### src/rtl/mem_arbiter_rr_if.sv
// Bundle of per-CPU I/D request channels and the shared RAM port seen by mem_arbiter_rr.
// slave = arbiter side, master = caches/RAM model side.
interface mem_arbiter_rr_if #(
    parameter int unsigned CPUS = 2,
    parameter int unsigned AW   = 32,
    parameter int unsigned DW   = 32
);
    logic [CPUS-1:0]    iREN;
    logic [CPUS*AW-1:0] iaddr;
    logic [CPUS-1:0]    dREN;
    logic [CPUS-1:0]    dWEN;
    logic [CPUS*AW-1:0] daddr;
    logic [CPUS*DW-1:0] dstore;
    logic [CPUS-1:0]    iwait;
    logic [CPUS-1:0]    dwait;
    logic [CPUS*DW-1:0] iload;
    logic [CPUS*DW-1:0] dload;
    logic [AW-1:0]      ramaddr;
    logic [DW-1:0]      ramstore;
    logic               ramREN;
    logic               ramWEN;
    logic [DW-1:0]      ramload;
    logic [1:0]         ramstate;
    logic               arb_err;

    modport slave (
        input  iREN, iaddr, dREN, dWEN, daddr, dstore, ramload, ramstate,
        output iwait, dwait, iload, dload, ramaddr, ramstore, ramREN, ramWEN, arb_err
    );

    modport master (
        output iREN, iaddr, dREN, dWEN, daddr, dstore, ramload, ramstate,
        input  iwait, dwait, iload, dload, ramaddr, ramstore, ramREN, ramWEN, arb_err
    );
endinterface

### src/rtl/mem_arbiter_rr.sv
// Grant-locked round-robin arbiter of CPUS I/D channel pairs onto one RAM port (D over I).
// Optional watchdog with sticky arb_err is enabled by defining MEM_ARB_TIMEOUT_EN.
module mem_arbiter_rr #(
    parameter int unsigned CPUS           = 2,
    parameter int unsigned AW             = 32,
    parameter int unsigned DW             = 32,
    parameter int unsigned TIMEOUT_CYCLES = 64
) (
    input  logic             CLK,
    input  logic             RST,
    mem_arbiter_rr_if.slave  bus
);
    localparam int unsigned CW = (CPUS > 1) ? $clog2(CPUS) : 1;
    localparam logic [1:0] RS_ACCESS = 2'd2;
    localparam logic [1:0] RS_ERROR  = 2'd3;

    typedef enum logic {IDLE = 1'b0, GRANT = 1'b1} state_t;

    state_t          state, state_nx;
    logic [CW-1:0]   rr_ptr, rr_ptr_nx;
    logic [CW-1:0]   grant_cpu, grant_cpu_nx;
    logic            grant_is_d, grant_is_d_nx;
    logic [CPUS-1:0] d_req, i_req;
    logic            gnt_req, ram_done, complete_c, forced_c, release_c;
    int unsigned     gi;

    // First requester at or after ptr, wrapping modulo CPUS.
    function automatic logic [CW-1:0] pick_rr(input logic [CPUS-1:0] req, input logic [CW-1:0] ptr);
        logic [2*CPUS-1:0] rot;
        logic [CW:0]       sum;
        logic [CW-1:0]     win;
        logic              found;
        rot   = {req, req} >> ptr;
        win   = '0;
        found = 1'b0;
        for (int i = 0; i < int'(CPUS); i++) begin
            if (!found && rot[i]) begin
                found = 1'b1;
                sum   = {1'b0, ptr} + (CW+1)'(i);
                if (sum >= (CW+1)'(CPUS)) sum = sum - (CW+1)'(CPUS);
                win   = sum[CW-1:0];
            end
        end
        return win;
    endfunction

    function automatic logic [CW-1:0] next_cpu(input logic [CW-1:0] g);
        if (CPUS == 1 || g == CW'(CPUS - 1)) return '0;
        return g + CW'(1);
    endfunction

    assign d_req      = bus.dREN | bus.dWEN;
    assign i_req      = bus.iREN;
    assign gi         = 32'(grant_cpu);
    assign gnt_req    = grant_is_d ? d_req[grant_cpu] : i_req[grant_cpu];
    assign ram_done   = (bus.ramstate == RS_ACCESS) || (bus.ramstate == RS_ERROR);
    // Completion is suppressed while RST is held so a reset mid-grant never releases a channel.
    assign complete_c = (state == GRANT) && gnt_req && ram_done && !RST;
    assign release_c  = complete_c || forced_c;

`ifdef MEM_ARB_TIMEOUT_EN
    localparam int unsigned TW = $clog2(TIMEOUT_CYCLES + 1);

    logic [TW-1:0] tmo_cnt;
    logic          arb_err_q;

    assign forced_c = (state == GRANT) && gnt_req && !ram_done &&
                      (tmo_cnt == TW'(TIMEOUT_CYCLES)) && !RST;

    // Watchdog counts stalled GRANT cycles; arb_err is sticky until reset.
    always_ff @(posedge CLK) begin
        if (RST) begin
            tmo_cnt   <= '0;
            arb_err_q <= 1'b0;
        end else begin
            if (state != GRANT || release_c || !gnt_req) tmo_cnt <= '0;
            else                                         tmo_cnt <= tmo_cnt + TW'(1);
            if (forced_c) arb_err_q <= 1'b1;
        end
    end

    assign bus.arb_err = arb_err_q;
`else
    logic unused_timeout;
    assign unused_timeout = (TIMEOUT_CYCLES != 0);
    assign forced_c       = 1'b0;
    assign bus.arb_err    = 1'b0;
`endif

    always_ff @(posedge CLK) begin
        if (RST) begin
            state      <= IDLE;
            rr_ptr     <= '0;
            grant_cpu  <= '0;
            grant_is_d <= 1'b0;
        end else begin
            state      <= state_nx;
            rr_ptr     <= rr_ptr_nx;
            grant_cpu  <= grant_cpu_nx;
            grant_is_d <= grant_is_d_nx;
        end
    end

    always_comb begin
        state_nx      = state;
        rr_ptr_nx     = rr_ptr;
        grant_cpu_nx  = grant_cpu;
        grant_is_d_nx = grant_is_d;
        bus.ramREN    = 1'b0;
        bus.ramWEN    = 1'b0;
        bus.ramaddr   = '0;
        bus.ramstore  = '0;
        bus.iwait     = i_req;
        bus.dwait     = d_req;
        bus.iload     = '0;
        bus.dload     = '0;

        case (state)
            IDLE: begin
                if (|d_req) begin
                    state_nx      = GRANT;
                    grant_cpu_nx  = pick_rr(d_req, rr_ptr);
                    grant_is_d_nx = 1'b1;
                end else if (|i_req) begin
                    state_nx      = GRANT;
                    grant_cpu_nx  = pick_rr(i_req, rr_ptr);
                    grant_is_d_nx = 1'b0;
                end
            end
            GRANT: begin
                bus.ramstore = bus.dstore[gi*DW +: DW];
                if (grant_is_d) begin
                    bus.ramaddr = bus.daddr[gi*AW +: AW];
                    bus.ramREN  = bus.dREN[grant_cpu];
                    bus.ramWEN  = bus.dWEN[grant_cpu];
                end else begin
                    bus.ramaddr = bus.iaddr[gi*AW +: AW];
                    bus.ramREN  = bus.iREN[grant_cpu];
                end
                if (!gnt_req) begin
                    state_nx = IDLE;
                end else if (release_c) begin
                    state_nx  = IDLE;
                    rr_ptr_nx = next_cpu(grant_cpu);
                end
            end
            default: state_nx = IDLE;
        endcase

        // Release the granted channel; a forced (watchdog) release returns zero data.
        for (int unsigned c = 0; c < CPUS; c++) begin
            if (release_c && gi == c) begin
                if (grant_is_d) begin
                    bus.dwait[c] = 1'b0;
                    if (complete_c) bus.dload[c*DW +: DW] = bus.ramload;
                end else begin
                    bus.iwait[c] = 1'b0;
                    if (complete_c) bus.iload[c*DW +: DW] = bus.ramload;
                end
            end
        end
    end
endmodule

### src/flat_wrapper.sv
// flat-port wrapper written by rule: the top's interface ports become plain ports
module mem_arbiter_rr_flat 
#(
    parameter int unsigned CPUS           = 2,
    parameter int unsigned AW             = 32,
    parameter int unsigned DW             = 32,
    parameter int unsigned TIMEOUT_CYCLES = 64
)
  (CLK, RST, bus_iREN, bus_iaddr, bus_dREN, bus_dWEN, bus_daddr, bus_dstore, bus_ramload, bus_ramstate, bus_iwait, bus_dwait, bus_iload, bus_dload, bus_ramaddr, bus_ramstore, bus_ramREN, bus_ramWEN, bus_arb_err);
  mem_arbiter_rr_if #(.CPUS(CPUS), .AW(AW), .DW(DW)) bus_i ();
  input  logic CLK;
  input  logic RST;
  input wire logic [$bits(bus_i.iREN)-1:0] bus_iREN;
  input wire logic [$bits(bus_i.iaddr)-1:0] bus_iaddr;
  input wire logic [$bits(bus_i.dREN)-1:0] bus_dREN;
  input wire logic [$bits(bus_i.dWEN)-1:0] bus_dWEN;
  input wire logic [$bits(bus_i.daddr)-1:0] bus_daddr;
  input wire logic [$bits(bus_i.dstore)-1:0] bus_dstore;
  input wire logic [$bits(bus_i.ramload)-1:0] bus_ramload;
  input wire logic [$bits(bus_i.ramstate)-1:0] bus_ramstate;
  output wire logic [$bits(bus_i.iwait)-1:0] bus_iwait;
  output wire logic [$bits(bus_i.dwait)-1:0] bus_dwait;
  output wire logic [$bits(bus_i.iload)-1:0] bus_iload;
  output wire logic [$bits(bus_i.dload)-1:0] bus_dload;
  output wire logic [$bits(bus_i.ramaddr)-1:0] bus_ramaddr;
  output wire logic [$bits(bus_i.ramstore)-1:0] bus_ramstore;
  output wire logic [$bits(bus_i.ramREN)-1:0] bus_ramREN;
  output wire logic [$bits(bus_i.ramWEN)-1:0] bus_ramWEN;
  output wire logic [$bits(bus_i.arb_err)-1:0] bus_arb_err;
  assign bus_i.iREN = bus_iREN;
  assign bus_i.iaddr = bus_iaddr;
  assign bus_i.dREN = bus_dREN;
  assign bus_i.dWEN = bus_dWEN;
  assign bus_i.daddr = bus_daddr;
  assign bus_i.dstore = bus_dstore;
  assign bus_i.ramload = bus_ramload;
  assign bus_i.ramstate = bus_ramstate;
  assign bus_iwait = bus_i.iwait;
  assign bus_dwait = bus_i.dwait;
  assign bus_iload = bus_i.iload;
  assign bus_dload = bus_i.dload;
  assign bus_ramaddr = bus_i.ramaddr;
  assign bus_ramstore = bus_i.ramstore;
  assign bus_ramREN = bus_i.ramREN;
  assign bus_ramWEN = bus_i.ramWEN;
  assign bus_arb_err = bus_i.arb_err;
  mem_arbiter_rr #(.CPUS(CPUS), .AW(AW), .DW(DW), .TIMEOUT_CYCLES(TIMEOUT_CYCLES)) u_core (.CLK(CLK), .RST(RST), .bus(bus_i));
endmodule
### config.mk
export PLATFORM = asap7
export DESIGN_NAME = mem_arbiter_rr_flat
export DESIGN_NICKNAME = d
export VERILOG_FILES = /design/src/rtl/mem_arbiter_rr_if.sv /design/src/rtl/mem_arbiter_rr.sv /design/src/flat_wrapper.sv
export SDC_FILE = /design/constraint.sdc
export NUM_CORES = 1
export LEC_CHECK = 0
export BUFFER_PORTS_ARGS = -buffer_cell BUFx2_ASAP7_75t_R
export CAP_MARGIN = 30
export CORE_MARGIN = 2
export CORE_UTILIZATION = 40
export CORNER = BC
export DETAILED_ROUTE_END_ITERATION = 16
export GPL_TIMING_DRIVEN = 0
export HOLD_SLACK_MARGIN = 3.0
export PLACE_DENSITY = 0.95
export SETUP_SLACK_MARGIN = 40.0
export SLEW_MARGIN = 25
export SYNTH_ARGS = -nofsm -noshare
export SYNTH_HDL_FRONTEND = slang
export SYNTH_SLANG_ARGS = --single-unit
### constraint.sdc
# times in ps, capacitances in fF
create_clock -name CLK -period 260 [get_ports CLK]
set_input_delay 13 -clock CLK [delete_from_list [all_inputs] [get_ports CLK]]
set_output_delay 13 -clock CLK [all_outputs]
set_load 5 [all_outputs]
==> impl_metrics.tcl <==
set metrics [dict create \
    m2_length_microns 755 \
    clockBufferDepth 2 \
    layout_commonest_cell "BUFx2" \
    min_period_over_period_pct 90.60 \
    r2r_start "u_core.grant_cpu" \
    ios 433 \
    yosys.area.top_type "AND2x2" \
    insertion_delay_ps 33 \
    hold_path.class "input port to register" \
    dp_hpwl_mm 2.459 \
    whs_ps 3.525 \
    vias_per_cell 6.296 \
    yosysWarnings 1 \
    grt_max_degree 11 \
    m3_wirelength_mm 1.073 \
    cp_max_fo 10 \
    end_kind "output pin" \
    die_y_microns 14.97 \
    tightest_slew_ps 33.79 \
    grt_pass1_wl_mm 3.837 \
    synth_area_sq_um 48.11 \
    irDropWorstVdd_mv 2.811 \
    min_to "u_core.grant_is_d" \
    hold_viol_final 0 \
    worst_slack_ps 24.45 \
    nFillCells 661 \
    io_buffers 430 \
    reg2reg_slack_ps 84 \
    synth_seq_area_share_pct 2.424 \
    antennaDiodeCount 0 \
    critPathRequiredTime_ps 247 \
    clkTransAtPathRegs_ps 8 \
    power_density_nw_per_um2 7569 \
    avgSynthCellArea_sq_um 0.09271 \
    drt_iter0_drc 108 \
    htreeDepth 1 \
    die_x_microns 14.97 \
    wl_m4_microns 582 \
    overflow 0 \
    max_freq_ghz 4.245 \
    ant_nets 0 \
    wl_per_cell_microns 2.635 \
    r2r_cells 6 \
    dp_slack_ps 48.75 \
    setup_viol_count_final 0 \
    cts_root_buffer "BUFx4" \
    globalplace.congestion 0.6272 \
    num_vias 6548 \
    hold_path.startpoint "RST" \
    core-area_sq_um 117.8 \
    nets 1196 \
    numCtsBuffers 3 \
    status "finished, final reports clean" \
    min_delay_path_depth 3 \
    fin_worst_skew_ps 0.6804 \
    dieArea_sq_um 224.0 \
    drt-pass1-iter-count 4 \
    start_util_pct 40.84 \
    drt_wl_total_mm 2.740 \
    p_leak_nw 71.52 \
    cts_tree "done" \
    post-route-util_pct 73.45 \
    grtUsageTotal_pct 13.60 \
    synth_nets 753 \
    drv_slew 0 \
    area_growth_pct 79.85 \
    r2r-end "u_core.rr_ptr" \
    grt_pass1_vias 6410 \
    path_class "register to output pin" \
    cp-start-kind "register" \
    ys.flop_type "DFFHQNx1" \
    relSlewSlack_pct 89.44 \
    cp.arrival_ps 223 \
    core.rowCount 40 \
    drive_gt1_share_pct 86.88 \
    ys_ff_latch 4 \
    synth_cell_types 24 \
    synth_cells 519 \
    min_period_ps 235.6 \
    final_cell_mix "BUFx2, AND2x2, AO21x1" \
    finalSetupTns_ps 0 \
    clock_sinks 4 \
    dr.max_layer_used "M5" \
    synthArstFlopShare_pct 0 \
    synth.area.top_cells "AND2x2, AO21x1, OA211x2, OR2x2, AND2x4" \
    drc 0 \
    max_cap_violations 0 \
    rsz0062_at_grt "yes" \
    yosys.area.top_type_share_pct 44.55 \
]
-- how the worst max path moves through the flow --
stage / cells past startpoint / end / start
finish: 7 / bus_iload[7] / u_core.grant_cpu
global route: 7 / bus_iload[7] / u_core.grant_cpu
CTS: 7 / bus_iload[21] / u_core.grant_cpu
detailed placement: 6 / bus_dload[30] / u_core.state
global placement: 6 / bus_iload[24] / u_core.grant_cpu
floorplan: 6 / bus_ramaddr[7] / u_core.grant_cpu
-- stage by stage --
stage                     power (mW)  instance area, sq um  instances
after detailed placement      0.5939                 81.79       1029
after CTS                     0.6464                 84.90       1040
final                         0.6550                 86.53       1040
after floorplan               0.4137                 48.11        519
after global routing          0.6759                 86.53       1040
after global placement        0.5892                 81.79       1029
-- critical path, cell delays in order, from the launching register on --
cell and delay (ps):
DFFHQNx2 48, AND2x2 17, AO21x1 14, AND2x4 16, AND4x2 35, BUFx6f 19
AND2x2 16, BUFx2 19
-- registers in the layout, summed over array words and instances (netlist names) --
name               flops
u_core.grant_cpu       1
u_core.grant_is_d      1
u_core.rr_ptr          1
u_core.state           1
-- routing by layer --
layer,GRT usage [%],up-vias
M1,-,2574
M2,21.12,3096
M3,23.90,664
M4,13.93,214
M5,9.241,0
M6,0,0
M7,0,-
-- cell usage after synthesis, types with 2 or more instances --
library cell and instances:
BUFx2 37, AO21x1 104, OR2x2 32, AND2x2 245, DFFHQNx1 4, AND2x4 19
NOR2x1 8, OA21x2 3, INVx1 6, OR3x1 2, BUFx3 5, AND4x2 2
NAND2x1 3, BUFx6f 6, OA211x2 34
-- cells by family (layout without fill, tap and decap cells) --
logic type / count (synthesis) / count (layout) / synth area share, %
other: 1 / 1 / 0.09091
AO/OA/AOI/OAI: 143 / 143 / 28.30
buffers and inverters: 56 / 497 / 9.242
flip-flops: 4 / 4 / 2.424
AND/OR/NAND/NOR: 315 / 315 / 59.94
-- power by group --
part	switching [mW]	internal [mW]
Combinational	0.273	0.314
Sequential	0.00346	0.0274
Clock	0.00939	0.0273
-- final cells by class --
| type | count | area [sq um] | area share [%] |
|---|---|---|---|
| Tie cell | 1 | 0.04374 | 0.05055 |
| Multi-Input combinational cell | 458 | 43.11 | 49.82 |
| Sequential cell | 4 | 1.196 | 1.382 |
| Timing Repair Buffer | 438 | 34.53 | 39.90 |
| Inverter | 7 | 0.3353 | 0.3875 |
| Clock buffer | 3 | 0.3062 | 0.3538 |
| Tap cell | 80 | 2.333 | 2.696 |
| Buffer | 49 | 4.680 | 5.409 |
-- repair_timing --
| item | 4_1_cts | 5_1_grt |
|---|---|---|
| hold buffers | 1 | 0 |
| pin swaps | 3 | 4 |
| hold endpoints to repair | 1 | 0 |
| resized for setup | 82 | 57 |
| setup endpoints to repair | 182 | 191 |
| cloned | 2 | 0 |
| setup buffers | 5 | 0 |
No activity file was read; power rests on OpenSTA's default activity.
